## src/rtl/kf_frame_if.sv

```systemverilog
// kf_frame_if: frame-control bus between a frame requester/datapath (master) and kf_frame_ctrl (slave).
// Parameters: N word width, CH channel count (state vectors are CH*N bits, channel 0 in the LSBs).
// Master drives: start_valid, abort, init_we, x_init, x_post.
// Slave drives:  start_ready, x_prev, busy, cyc, ph_pred, ph_gain, ph_upd, done, frame_cnt.
interface kf_frame_if #(
    parameter int N  = 16,
    parameter int CH = 2
);
    logic              start_valid;
    logic              start_ready;
    logic              abort;
    logic              init_we;
    logic [CH*N-1:0]   x_init;
    logic [CH*N-1:0]   x_post;
    logic [CH*N-1:0]   x_prev;
    logic              busy;
    logic [7:0]        cyc;
    logic              ph_pred;
    logic              ph_gain;
    logic              ph_upd;
    logic              done;
    logic [15:0]       frame_cnt;

    modport master (
        output start_valid, abort, init_we, x_init, x_post,
        input  start_ready, x_prev, busy, cyc, ph_pred, ph_gain, ph_upd, done, frame_cnt
    );

    modport slave (
        input  start_valid, abort, init_we, x_init, x_post,
        output start_ready, x_prev, busy, cyc, ph_pred, ph_gain, ph_upd, done, frame_cnt
    );
endinterface

```

## src/rtl/kf_frame_ctrl.sv

```systemverilog
// kf_frame_ctrl: Kalman-filter frame sequencer (IDLE/RUN), phase flags, prior-state commit and frame counter.
// Ports: clk clock; rst_n async active-low reset; bus kf_frame_if.slave carrying the start handshake,
//        abort, initial-state load, posterior/prior state, busy/cyc/phase flags, done pulse and frame count.
// Optional feature: define KF_FRAME_B2B_EN to accept a new start during the done cycle (back-to-back frames).
module kf_frame_ctrl #(
    parameter int N         = 16,
    parameter int CH        = 2,
    parameter int FRAME_LEN = 34,
    parameter int T_GAIN    = 12,
    parameter int T_UPD     = 24
) (
    input  logic       clk,
    input  logic       rst_n,
    kf_frame_if.slave  bus
);
    localparam int         W      = CH * N;
    localparam logic [7:0] LAST   = 8'(FRAME_LEN - 1);
    localparam logic [7:0] C_GAIN = 8'(T_GAIN);
    localparam logic [7:0] C_UPD  = 8'(T_UPD);

    typedef enum logic {IDLE, RUN} state_e;

    state_e        state_q, state_d;
    logic [7:0]    cyc_q, cyc_d;
    logic [W-1:0]  x_prev_q, x_prev_d;
    logic [15:0]   frame_cnt_q, frame_cnt_d;
    logic          run, last, done, ready, accept;

    always_ff @(posedge clk or negedge rst_n) begin
        if (!rst_n) begin
            state_q     <= IDLE;
            cyc_q       <= '0;
            x_prev_q    <= '0;
            frame_cnt_q <= '0;
        end else begin
            state_q     <= state_d;
            cyc_q       <= cyc_d;
            x_prev_q    <= x_prev_d;
            frame_cnt_q <= frame_cnt_d;
        end
    end

    always_comb begin
        run         = state_q == RUN;
        last        = run && cyc_q == LAST;
        // abort in the final cycle suppresses done, which in turn blocks the commit and any b2b acceptance
        done        = last && !bus.abort;
`ifdef KF_FRAME_B2B_EN
        ready       = !run || done;
`else
        ready       = !run;
`endif
        accept      = bus.start_valid && ready;
        state_d     = state_q;
        cyc_d       = cyc_q;
        x_prev_d    = x_prev_q;
        frame_cnt_d = frame_cnt_q;
        if (!run) begin
            // a load on the accepting edge is visible from C0 of the new frame
            if (bus.init_we) x_prev_d = bus.x_init;
            if (accept) begin
                state_d = RUN;
                cyc_d   = '0;
            end
        end else if (bus.abort) begin
            state_d = IDLE;
            cyc_d   = '0;
        end else if (last) begin
            x_prev_d    = bus.x_post;
            frame_cnt_d = frame_cnt_q + 16'd1;
            state_d     = accept ? RUN : IDLE;
            cyc_d       = '0;
        end else begin
            cyc_d = cyc_q + 8'd1;
        end
    end

    assign bus.start_ready = ready;
    assign bus.busy        = run;
    assign bus.cyc         = cyc_q;
    assign bus.ph_pred     = run && cyc_q < C_GAIN;
    assign bus.ph_gain     = run && cyc_q >= C_GAIN && cyc_q < C_UPD;
    assign bus.ph_upd      = run && cyc_q >= C_UPD;
    assign bus.done        = done;
    assign bus.x_prev      = x_prev_q;
    assign bus.frame_cnt   = frame_cnt_q;
endmodule
```

## src/flat_wrapper.sv

```systemverilog
// flat-port wrapper written by rule: the top's interface ports become plain ports
module kf_frame_ctrl_flat 
#(
    parameter int N         = 16,
    parameter int CH        = 2,
    parameter int FRAME_LEN = 34,
    parameter int T_GAIN    = 12,
    parameter int T_UPD     = 24
)
  (clk, rst_n, bus_start_valid, bus_abort, bus_init_we, bus_x_init, bus_x_post, bus_start_ready, bus_x_prev, bus_busy, bus_cyc, bus_ph_pred, bus_ph_gain, bus_ph_upd, bus_done, bus_frame_cnt);
  kf_frame_if #(.N(N), .CH(CH)) bus_i ();
  input  logic clk;
  input  logic rst_n;
  input wire logic [$bits(bus_i.start_valid)-1:0] bus_start_valid;
  input wire logic [$bits(bus_i.abort)-1:0] bus_abort;
  input wire logic [$bits(bus_i.init_we)-1:0] bus_init_we;
  input wire logic [$bits(bus_i.x_init)-1:0] bus_x_init;
  input wire logic [$bits(bus_i.x_post)-1:0] bus_x_post;
  output wire logic [$bits(bus_i.start_ready)-1:0] bus_start_ready;
  output wire logic [$bits(bus_i.x_prev)-1:0] bus_x_prev;
  output wire logic [$bits(bus_i.busy)-1:0] bus_busy;
  output wire logic [$bits(bus_i.cyc)-1:0] bus_cyc;
  output wire logic [$bits(bus_i.ph_pred)-1:0] bus_ph_pred;
  output wire logic [$bits(bus_i.ph_gain)-1:0] bus_ph_gain;
  output wire logic [$bits(bus_i.ph_upd)-1:0] bus_ph_upd;
  output wire logic [$bits(bus_i.done)-1:0] bus_done;
  output wire logic [$bits(bus_i.frame_cnt)-1:0] bus_frame_cnt;
  assign bus_i.start_valid = bus_start_valid;
  assign bus_i.abort = bus_abort;
  assign bus_i.init_we = bus_init_we;
  assign bus_i.x_init = bus_x_init;
  assign bus_i.x_post = bus_x_post;
  assign bus_start_ready = bus_i.start_ready;
  assign bus_x_prev = bus_i.x_prev;
  assign bus_busy = bus_i.busy;
  assign bus_cyc = bus_i.cyc;
  assign bus_ph_pred = bus_i.ph_pred;
  assign bus_ph_gain = bus_i.ph_gain;
  assign bus_ph_upd = bus_i.ph_upd;
  assign bus_done = bus_i.done;
  assign bus_frame_cnt = bus_i.frame_cnt;
  kf_frame_ctrl #(.N(N), .CH(CH), .FRAME_LEN(FRAME_LEN), .T_GAIN(T_GAIN), .T_UPD(T_UPD)) u_core (.clk(clk), .rst_n(rst_n), .bus(bus_i));
endmodule
```

## config.mk

```make
export PLATFORM = ihp-sg13g2
export DESIGN_NAME = kf_frame_ctrl_flat
export DESIGN_NICKNAME = d
export VERILOG_FILES = /design/src/rtl/kf_frame_if.sv /design/src/rtl/kf_frame_ctrl.sv /design/src/flat_wrapper.sv
export SDC_FILE = /design/constraint.sdc
export NUM_CORES = 1
export LEC_CHECK = 0
export ABC_AREA = 0
export BUFFER_PORTS_ARGS = -buffer_cell sg13g2_buf_2
export CAP_MARGIN = 5
export CORE_MARGIN = 25
export CORE_UTILIZATION = 30
export CTS_BUF_LIST = sg13g2_buf_4
export DETAILED_ROUTE_END_ITERATION = 8
export PLACE_DENSITY = 0.63
export SLEW_MARGIN = 0
export SYNTH_ARGS = -nofsm -noshare
export SYNTH_HDL_FRONTEND = slang
export SYNTH_SLANG_ARGS = --single-unit
```

## constraint.sdc

```tcl
create_clock -name clk -period 1.6 [get_ports clk]
set_input_delay 0.16 -clock clk [delete_from_list [all_inputs] [get_ports clk]]
set_output_delay 0.16 -clock clk [all_outputs]
set_load 0.03 [all_outputs]
```

After elaboration in Yosys (flattened, before gate mapping)
Cells that the tools add are included.
- memory bits (writable): 0
- latch bits: 0
- output and inout bits: 62
- memory bits (read-only): 0
- memories: 0
- bits of input ports: 69
- flip-flop bits (word level): 57
- word-level logic and storage cells: 39
- multiply operators: 0
- bitwise gates (word level): 1
- eq/ne operators: 3
- shift-type cells: 0
- $lt $le $gt $ge: 4
- muxes and demuxes: 12
- divide/modulo/power cells: 0
- reduce and logical (&&, ||, !) cells: 13
- add/sub/neg operators: 2
- operators by type and width (cell ; number):
    $mux 32 ; 4
    $mux 8 ; 4
    $add 16x1->16 const B ; 1
    $add 8x1->8 const B ; 1
    $eq 8x6->1 const B ; 1
    $ge 8x4->1 const B ; 1
    $ge 8x5->1 const B ; 1
    $lt 8x4->1 const B ; 1
    $lt 8x5->1 const B ; 1
    $logic_and 1x1->1 ; 7
    $reduce_and 3->1 ; 2
    $mux 1 ; 4
    $ne 2x2->1 const B ; 2
    $reduce_bool 2->1 ; 2
    $logic_not 1->1 ; 2
    $not 1->1 ; 1

Depth between registers and ports, before layout
Gate-level depths: netlist (run 1).
- depth in word-level cells: 6
- depth in mapped cells: 7
- depth with buffers taken out: 5

Least setup slack after synthesis (run 1)
Ideal clock, no wire load.
- path type: register to register
- start point: register u_core.cyc_q[5] (netlist: u_core.bus.cyc[5])
- end point: register u_core.x_prev_q[0] (netlist: u_core.bus.x_prev[0])
- period minus slack after synthesis: 1.430 ns
- data arrival time: 1.307 ns
- buffers on the path: 2
- setup slack: 0.170 ns
- data required time: 1.478 ns
- stages on the path, launching flop included: 8
- library setup time: 0.122 ns
- cell sequence: dfrbpq_1 nor2b_2 nand3_1 nor3_2 a21o_1 buf_8 buf_16 mux2_1
- word-level cells in the longest chain between the ends: 4
- RTL lines (what ; RTL line ; RTL):
    from (decl) ; kf_frame_ctrl.sv:24 ; logic [7:0] cyc_q, cyc_d;
    from (signal assigned) ; kf_frame_ctrl.sv:37 ; cyc_q <= cyc_d;
    $eq 8x6->1 ; kf_frame_ctrl.sv:45 ; last = run && cyc_q == LAST;
    $logic_and 1x1->1 ; kf_frame_ctrl.sv:45 ;
    $ne 2x2->1 (no line) ; n/a ;
    $reduce_and 3->1 (no line) ; n/a ;
    to (signal assigned) ; kf_frame_ctrl.sv:38 ; x_prev_q <= x_prev_d;
    to (decl) ; kf_frame_ctrl.sv:25 ; logic [W-1:0] x_prev_q, x_prev_d;
Every way passes these cells.
A chain may end at the register's enable or synchronous reset.

Worst setup path after layout (run 1)
- start point: register u_core.cyc_q[5] (netlist: u_core.bus.cyc[5])
- end point: register u_core.x_prev_q[9] (netlist: u_core.bus.x_prev[9])
The elaborated chain is that of the path after synthesis.

==> summary.txt, run 1 <==
STA
  • Fin. max-slew vios: 0
  • Fmax: 693 MHz
  • Tcrit/Tclk final: 90.2%
  • Post-route minimum period: 1.44 ns
  • Tightest Pin Transition: 0.391 ns
  • Fin Setup TNS: 0 ns
  • Final number of hold-violating endpoints: 0
  • Final setup viols: 0
  • Max-fanout violation count: 1
  • RSZ-0062 raised after global routing: false
  • Max_slew headroom: 84.4%
  • Setup Skew: roughly 0.007 ns

Synth
  • Synthesized net count: 298
  • Synth Instances: 229
  • Syn avg cell area: 22.6 sq um
  • Synth Warn #: 1
  • Netlist Area Pre-Place: 5180 sq um
  • Yosys reg bits: 57
  • Synth cell types: 25
  • Seq/Total Area, Yosys: a little over half

GRT
  • Initial antenna violation count: 0
  • GRT Total Usage: 5.15%
  • First-pass GRT wire length: about 19000 microns
  • Number of global-route vias before repair: 2484
  • Largest net degree at the start of global routing: 17
  • GRT overflow: 0

Status
  • Status: finished, violations left
  • Failing checks: fanout limit

Clocking
  • Post-CTS Setup Inserts: 0
  • CTS max path bufs: 2
  • Num Clock Sinks: 57
  • TritonCTS clock tree: built
  • Cts bufs inserted: 17
  • Hold-fix buffers, CTS: 0
  • Quantity of gates resized following cts: 0
  • Clock latency on the worst-skew pair: ~0.28 ns
  • Clock slew seen by the registers of the worst setup and hold paths: 0.04 ns
  • Root buf cell: buf_4
  • H-tree lvl count: 4

Cells and area
  • Syn-to-layout area delta: 28.3%
  • Final Instance Area: about 6600 sq um
  • Nets@finish: 464
  • Commonest non-fill, non-tap cell in the layout: buf_2
  • Fillers: approximately 1000
  • Commonest cells after routing, fill and taps aside: buf_2, mux2_1, dfrbpq_1
  • # diodes: 0
  • Share of cells above drive strength 1: 39.8%

Route
  • DR pass1 iterations: 4
  • Drc violations: 0
  • Wire per inst: 30.8 microns
  • Total wire length: 12300 microns
  • ANT nets after route: 0
  • DRT iter0 DRCs: 84
  • Vias: 2169
  • Routed vias/inst: 5.42

Placed design
  • Post-DP HPWL: 10300 microns
  • GP Congestion: ~0.57
  • IO Port Bufs: 130
  • Placed cell area: 6360 sq um

Die
  • FP Rows: 34
  • IO Pins: 131
  • Placeable Area: 16800 sq um
  • Die Wd: approximately 180 microns
  • Full die area: 32900 sq um
  • Tap cells: 0
  • Chip height: 181 microns
  • Initial core utilization: 30.9%

Critical path
  • Kind of critical path: register to register
  • Worst endpoint data arrival time: 1.60 ns
  • Cell family contributing the most delay on the critical path: simple AND/OR/NAND/NOR gates
  • CP peak stage delay: 0.24 ns
  • R2R cell count: 7
  • Crit path launch: u_core.bus.cyc[5]
  • Instance count on the critical path: 7
  • Critical Path RT: around 1.8 ns
  • Worst Path Buf+Inv: 2
  • Slowest CP cell: dfrbpq_1
  • Reg2reg start: u_core.bus.cyc[5]
  • Worst setup SP type: register
  • End point of the critical path: u_core.bus.x_prev[9]
  • CP endpoint kind: register
  • Flop2flop setup slack: between 0.15 and 0.2 ns
  • RR Endpoint: u_core.bus.x_prev[9]
  • CP max FO: 8
  • CP cell instances: nor2b_2 -> nand3_1 -> nor3_2 -> a21o_1 -> buf_1 -> buf_2 -> mux2_1

Power and ir drop
  • Total power: ~4.0 mW
  • Pwr dens: 595 nW/um^2
  • Internal: ~3.0 mW
  • Clk network pwr share: 18.9%
  • Switching Fraction: 23.2%
  • Share of power burned in combinational logic: 22.6%
  • Switching pwr: 918 uW
  • Peak VDD IR: 0.00493 V
  • Seq pwr share: 58.5%
  • LEAKAGE: 673 nW

Run
  • Max-cap violations: 0

Min path
  • Worst min path class: input pin to async pin
routing by layer:
layer   track usage (%)  vias up  wire length, microns
Metal5                0        -                     0
Metal4                0        0                    60
Metal3             8.96        6                  5880
Metal2             11.9      983                  6390
Metal1                -     1180                     -
registers in the layout, indices dropped and copies added, names as in the netlist:
| signal | cells |
|---|---|
| u_core.bus.cyc | 8 |
| u_core.bus.frame_cnt | 16 |
| u_core.bus.busy | 1 |
| u_core.bus.x_prev | 32 |
stage by stage:
step	hold WS, ns	setup slack, ns	utilization (%)	cells
floorplan	0.257	0.170	-	229
CTS	0.0683	0.141	39.6	400
global placement	0.272	0.215	37.9	376
finish	0.0861	0.157	39.6	400
detailed placement	0.272	0.161	37.9	376
global route	0.0655	0.0178	39.6	400
kinds of logic after synthesis:
| group | Yosys count | share of synthesized area, % |
|---|---|---|
| AO/OA/AOI/OAI | 11 | 2.00 |
| XOR/XNOR | 22 | 6.16 |
| buffers and inverters | 14 | 4.38 |
| flip-flops | 57 | 53.9 |
| multiplexers | 64 | 22.4 |
| AND/OR/NAND/NOR | 61 | 11.2 |
final cells by class:
type | count | area, sq um | share of cell area [%]
Timing Repair Buffer | 157 | 1390 | 20.9
Clock inverter | 7 | 38.1 | 0.573
Sequential cell | 57 | 2790 | 42.0
Multi-Input combinational cell | 158 | 2160 | 32.5
Inverter | 4 | 21.8 | 0.327
Clock buffer | 17 | 247 | 3.71
power groups by stage:
stage                     sequential, mW  clock, mW  combinational, mW
after CTS                           2.32      0.783              0.909
after global placement              2.34          0              0.898
after global routing                2.34      0.845              0.960
final                               2.31      0.749              0.892
after floorplan                     2.55          0              0.348
after detailed placement            2.34          0              0.907
cells in the mapped netlist (all sizes together):
| cell type | number | area (sq um) |
|---|---|---|
| a21o | 1 | 12.7 |
| a21oi | 3 | 27.2 |
| and2 | 5 | 45.4 |
| and3 | 3 | 38.1 |
| and4 | 1 | 14.5 |
| buf | 10 | 205 |
| dfrbpq | 57 | 2790 |
| inv | 4 | 21.8 |
| mux2 | 64 | 1160 |
| nand2 | 9 | 65.3 |
| nand2b | 6 | 54.4 |
| nand3 | 12 | 109 |
| nand4 | 3 | 32.7 |
| nor2 | 6 | 43.5 |
| nor2b | 3 | 38.1 |
| nor3 | 7 | 70.8 |
| nor4 | 1 | 21.8 |
| o21ai | 7 | 63.5 |
| or2 | 5 | 45.4 |
| xnor2 | 15 | 218 |
| xor2 | 7 | 102 |
worst register-to-register path: cells and delay by family (launching register included):
family | cells | stage delay (ns)
DFF | 1 | 0.24
and+or+nand+nor | 3 | 0.47
buffers and inverters | 2 | 0.28
muxes | 1 | 0.19
AOI/OAI and AO/OA | 1 | 0.14
how the worst min path moves through the flow:
| stage | endpoint | cells past startpoint |
|---|---|---|
| 6_report | u_core.bus.cyc[7] | 1 |
| 2_1_floorplan | u_core.bus.busy | 0 |
| 3_3_place_gp | u_core.bus.frame_cnt[15] | 1 |
| 4_1_cts | u_core.bus.cyc[6] | 1 |
| 5_1_grt | u_core.bus.cyc[7] | 1 |
| 3_5_place_dp | u_core.bus.frame_cnt[15] | 1 |
Power figures use the tool's default switching activity.
==> run 2, diff against run 1 <==
--- a/config.mk
+++ b/config.mk
@@ -8,11 +8,13 @@
 export ABC_AREA = 0
 export BUFFER_PORTS_ARGS = -buffer_cell sg13g2_buf_2
 export CAP_MARGIN = 5
+export CELL_PAD_IN_SITES_DETAIL_PLACEMENT = 0
+export CELL_PAD_IN_SITES_GLOBAL_PLACEMENT = 1
 export CORE_MARGIN = 25
 export CORE_UTILIZATION = 30
 export CTS_BUF_LIST = sg13g2_buf_4
 export DETAILED_ROUTE_END_ITERATION = 8
-export PLACE_DENSITY = 0.63
+export PLACE_DENSITY = 0.74
 export SLEW_MARGIN = 0
 export SYNTH_ARGS = -nofsm -noshare
 export SYNTH_HDL_FRONTEND = slang
==> run 2 against run 1 <==
Net effect: the flow still finishes with violations (fanout limit); register-to-register slack improved by 0.04 ns; critical path depth decreased by 2; global-route usage about the same; power increased by 0.23%; non-clock buffer count decreased by 2; flip-flop and latch count unchanged; routed wire length increased by 0.38%; final cell count decreased by 0.50%; critical endpoint is now bus_ph_pred; highest routed layer unchanged.
==> summary.txt, run 2 (same netlist as run 1, synthesis figures left out) <==
Critical path
  • Flop2flop setup slack: 0.20 ns
  • Cell family contributing the most delay on the critical path: buffers and inverters
  • CP most frequent cell: buf_1
  • CP endpoint kind: output pin
  • Kind of critical path: register to output pin
  • Critical Path RT: 1.44 ns
  • Worst endpoint data arrival time: 1.26 ns
  • CP cell instances: buf_1 -> buf_1 -> nand2_1 -> nor3_1 -> buf_2
  • CP peak stage delay: 0.25 ns
  • Worst setup SP type: register
  • Slowest CP cell: buf_1
  • Worst Path Buf+Inv: 3
  • CP max FO: 8

Clocking
  • CTS max path bufs: 2
  • Quantity of gates resized following cts: 0
  • Clock slew seen by the registers of the worst setup and hold paths: 0.04 ns
  • TritonCTS clock tree: built
  • Root buf cell: buf_4
  • Post-CTS Setup Inserts: 0
  • Hold-fix buffers, CTS: 0
  • H-tree lvl count: 4
  • Cts bufs inserted: 17
  • Num Clock Sinks: 57
  • Clock latency on the worst-skew pair: 0.28 ns

Cells and area
  • Commonest non-fill, non-tap cell in the layout: buf_2
  • Fillers: 1025
  • Final Instance Area: between 6000 and 7000 sq um
  • Share of cells above drive strength 1: about 40%
  • Max FFs per register: 32
  • # diodes: 0
  • Syn-to-layout area delta: 28.3%
  • FF/Latch Area: 2790 sq um
  • Multi-input gate area: ~2200 sq um
  • Commonest cells after routing, fill and taps aside: buf_2, mux2_1, dfrbpq_1
  • Fin util: 39.6%
  • Nets@finish: 462

Die
  • Placeable Area: around 17000 sq um
  • Chip height: around 180 microns
  • Full die area: about 33000 sq um
  • IO Pins: 131
  • Initial core utilization: approximately 31%
  • Die Wd: between 150 and 200 microns
  • Tap cells: 0
  • FP Rows: 34

STA
  • Fin. max-slew vios: 0
  • Tcrit/Tclk final: 89.0%
  • Max_slew headroom: 84.7%
  • Final setup viols: 0
  • Setup Skew: 0.00502 ns
  • Setup ws final: 0.177 ns
  • Post-route minimum period: approximately 1.4 ns
  • Fmax: 703 MHz
  • Final number of hold-violating endpoints: 0
  • RSZ-0062 raised after global routing: false
  • Max-fanout violation count: 1
  • Fin Setup TNS: 0 ns
  • Tightest Pin Transition: 0.384 ns

Route
  • Routed vias/inst: 5.32
  • Vias: 2117
  • ANT nets after route: 0
  • Total wire length: about 12000 microns
  • Wire per inst: 31.1 microns
  • Routed Metal2 length: approximately 6600 microns
  • DR pass1 iterations: 4
  • Drc violations: 0
  • Routed Metal4 length: about 42 microns
  • DRT iter0 DRCs: 84
  • Metal3 wire len: about 5700 microns

GRT
  • First-pass GRT wire length: 18100 microns
  • GRT overflow: 0
  • Metal3 Track Usage GR: 8.65%
  • GRT Total Usage: 5.11%
  • Initial antenna violation count: 0
  • Metal2 global-route usage: 12.1%
  • Number of global-route vias before repair: 2429
  • Layer with the highest usage: Metal2
  • Metal4 Use GR: 0.0671%
  • Largest net degree at the start of global routing: 17

Placed design
  • Post-DP HPWL: 10300 microns
  • Placed cell area: about 6400 sq um
  • GP Congestion: between 0.5 and 0.6
  • IO Port Bufs: 130
  • Setup WS pre-CTS: 0.114 ns

Run
  • Max-cap violations: 0

Power and ir drop
  • Peak VDD IR: ~0.0035 V
  • LEAKAGE: ~680 nW
  • Pwr dens: 596 nW/um^2
  • Total power: 3.96 mW

Status
  • Status: finished, violations left
  • Failing checks: fanout limit

Min path
  • Worst min path class: input pin to async pin
-- run 2: cell count changes in the layout (fill, tap and decap cells not counted) --
cell / change
buf_4: -1
buf_1: -2
buf_8: +1
a21o_1: -1
a21o_2: +1
-- run 2: path summary, 6_finish.rpt --
check / cells past startpoint / endpoint / startpoint
min: 1 / u_core.bus.cyc[7] / rst_n
min reg2reg: 1 / u_core.bus.frame_cnt[15] / u_core.bus.frame_cnt[15]
max reg2reg: 7 / u_core.bus.x_prev[27] / u_core.bus.cyc[5]
max: 5 / bus_ph_pred / u_core.bus.busy
max in group asynchronous: 3 / u_core.bus.frame_cnt[6] / rst_n
min in group clk: 3 / u_core.bus.cyc[5] / bus_start_valid
-- run 2: worst register-to-register path, delay by kind of cell, from the launching register on --
kind                   cells  stage delay (ns)
AND/OR/NAND/NOR            3             0.46
buffers and inverters      2             0.24
flip-flops                 1             0.22
multiplexers               1             0.18
AO/OA/AOI/OAI              1             0.17
-- run 2: layout make-up --
| cell class | instances | share of cell area [%] |
|---|---|---|
| Sequential cell | 57 | 42.0 |
| Clock inverter | 7 | 0.573 |
| Inverter | 4 | 0.328 |
| Multi-Input combinational cell | 158 | 32.6 |
| Timing Repair Buffer | 155 | 20.8 |
| Clock buffer | 17 | 3.71 |
-- run 2: report_power, final --
group / switching [mW] / total [mW] / internal, mW
Combinational: 0.487 / 0.898 / 0.411
Clock: 0.357 / 0.755 / 0.398
Sequential: 0.0827 / 2.31 / 2.23
-- run 2: stage by stage --
step	hold slack, ns	cells
after floorplan	0.257	229
after global placement	0.271	374
after detailed placement	0.272	374
after CTS	0.107	398
after global routing	0.0952	398
final	0.113	398
-- run 2: routing by layer --
| metal | vias up | part of all wire [%] |
|---|---|---|
| Metal1 | 1177 | - |
| Metal2 | 933 | 54 |
| Metal3 | 7 | 46 |
| Metal4 | 0 | 0.34 |
| Metal5 | - | 0 |
==> run 3, diff against run 2 <==
--- a/config.mk
+++ b/config.mk
@@ -12,7 +12,7 @@
 export CELL_PAD_IN_SITES_GLOBAL_PLACEMENT = 1
 export CORE_MARGIN = 25
 export CORE_UTILIZATION = 30
-export CTS_BUF_LIST = sg13g2_buf_4
+export CTS_BUF_LIST = sg13g2_buf_2
 export DETAILED_ROUTE_END_ITERATION = 8
 export PLACE_DENSITY = 0.74
 export SLEW_MARGIN = 0
==> run 3 against run 2 <==
Net effect: the run still ends with fanout limit unresolved; worst hold slack lost 0.033 ns; sequential share of layout area grew 0.59 points; fmax grew 0.75%; global-route usage is essentially flat; die area is the same; via count shrank 0.94%.
==> summary.txt, run 3 (same netlist as run 1, synthesis figures left out) <==
Route
  • Vias: 2097
  • ANT nets after route: 0
  • Wire per inst: 31.0 microns
  • DRT iter0 DRCs: a little over 70
  • DR pass1 iterations: 4
  • Routed Metal4 length: approximately 47 microns
  • Drc violations: 0
  • Total wire length: 12400 microns
  • Routed vias/inst: approximately 5.3
  • Metal3 wire len: 5700 microns
  • Routed Metal2 length: 6610 microns

Die
  • IO Pins: roughly 130
  • Initial core utilization: 30.9%
  • Die Wd: 181 microns
  • FP Rows: 34
  • Full die area: between 30000 and 40000 sq um
  • Tap cells: 0
  • Placeable Area: 16800 sq um
  • Chip height: about 180 microns

Critical path
  • Reg2reg start: u_core.bus.cyc[5]
  • CP endpoint kind: register
  • Cell family contributing the most delay on the critical path: simple AND/OR/NAND/NOR gates
  • Kind of critical path: register to register
  • Worst setup SP type: register
  • Worst Path Buf+Inv: 1
  • Worst endpoint data arrival time: roughly 1.6 ns
  • Crit path launch: u_core.bus.cyc[5]
  • CP cell instances: nor2b_2 -> nand3_1 -> nor3_2 -> a21o_2 -> buf_1 -> mux2_1
  • CP max FO: 8
  • CP peak stage delay: 0.23 ns
  • Slowest CP cell: dfrbpq_1
  • Critical Path RT: between 1.5 and 2 ns

Cells and area
  • Syn-to-layout area delta: 26.5%
  • Commonest non-fill, non-tap cell in the layout: buf_2
  • Max FFs per register: 32
  • Nets@finish: 462
  • # diodes: 0
  • Fillers: between 1000 and 1500
  • Commonest cells after routing, fill and taps aside: buf_2, mux2_1, dfrbpq_1
  • Share of cells above drive strength 1: approximately two fifths

Clocking
  • TritonCTS clock tree: built
  • CTS max path bufs: 2
  • Num Clock Sinks: 57
  • Quantity of gates resized following cts: 0
  • H-tree lvl count: 4
  • Hold-fix buffers, CTS: 0
  • Post-CTS Setup Inserts: 0
  • Clock latency on the worst-skew pair: roughly 0.31 ns
  • Clock slew seen by the registers of the worst setup and hold paths: 0.05 ns
  • Cts bufs inserted: 17
  • Root buf cell: buf_2

GRT
  • First-pass GRT wire length: 18000 microns
  • Largest net degree at the start of global routing: 17
  • GRT overflow: 0
  • Number of global-route vias before repair: about 2400
  • GRT Total Usage: 5.10%
  • Initial antenna violation count: 0

STA
  • Final setup viols: 0
  • Fin Setup TNS: 0 ns
  • Fin. max-slew vios: 0
  • Tightest Pin Transition: approximately 0.37 ns
  • Post-route minimum period: 1.41 ns
  • Setup Skew: 0.00883 ns
  • Max-fanout violation count: 1
  • Max_slew headroom: 85.4%
  • RSZ-0062 raised after global routing: false
  • Final number of hold-violating endpoints: 0
  • Fmax: 708 MHz
  • Tcrit/Tclk final: 88.3%
  • Setup ws final: 0.187 ns

Placed design
  • Setup WS pre-CTS: between 0.1 and 0.15 ns
  • GP Congestion: 0.553
  • IO Port Bufs: 130
  • Post-DP HPWL: approximately 10000 microns

Power and ir drop
  • LEAKAGE: 679 nW
  • Peak VDD IR: 0.00353 V
  • Pwr dens: 573 nW/um^2

Min path
  • Worst min path class: input pin to async pin

Status
  • Status: finished, violations left
  • Failing checks: fanout limit

Run
  • Max-cap violations: 0
run 3: metal layers:
metal | share of wire [%] | up-vias | global-route usage [%]
Metal5 | 0 | - | 0
Metal4 | 0.38 | 0 | 0.0671
Metal3 | 46 | 9 | 8.70
Metal2 | 54 | 916 | 12.0
Metal1 | - | 1172 | -
run 3: power by group:
group          switching [mW]  internal (mW)
Clock                   0.337          0.219
Combinational           0.485          0.412
Sequential             0.0827           2.22
Total                   0.904           2.85
run 3: path summary, 6_finish.rpt:
| path | depth (start not counted) | slack [ns] | endpoint |
|---|---|---|---|
| min in group clk | 3 | 0.08 | u_core.bus.cyc[0] |
| worst min-delay path | 1 | 0.08 | u_core.bus.cyc[7] |
| worst min register to register | 1 | 0.28 | u_core.bus.frame_cnt[15] |
| worst max-delay path | 6 | 0.19 | u_core.bus.x_prev[6] |
| max in group asynchronous | 3 | 1.10 | u_core.bus.frame_cnt[6] |
| worst max register to register | 6 | 0.19 | u_core.bus.x_prev[6] |
run 3: metrics by stage:
| stage | instance area (sq um) | hold slack (ns) | instances | util [%] | power [mW] |
|---|---|---|---|---|---|
| detailed placement | 6360 | 0.272 | 374 | 37.9 | 3.25 |
| global route | 6550 | 0.0283 | 398 | 39.1 | 3.93 |
| global placement | 6360 | 0.271 | 374 | 37.9 | 3.24 |
| floorplan | 5180 | 0.257 | 229 | - | 2.89 |
| finish | 6550 | 0.0798 | 398 | 39.1 | 3.76 |
| CTS | 6550 | 0.0592 | 398 | 39.0 | 3.81 |
run 3: cell type report:
cell class	instances	area (sq um)	share of cell area [%]
Clock buffer	17	154	2.35
Inverter	4	21.8	0.332
Clock inverter	7	38.1	0.581
Multi-Input combinational cell	158	2160	33.0
Sequential cell	57	2790	42.6
Timing Repair Buffer	155	1380	21.1
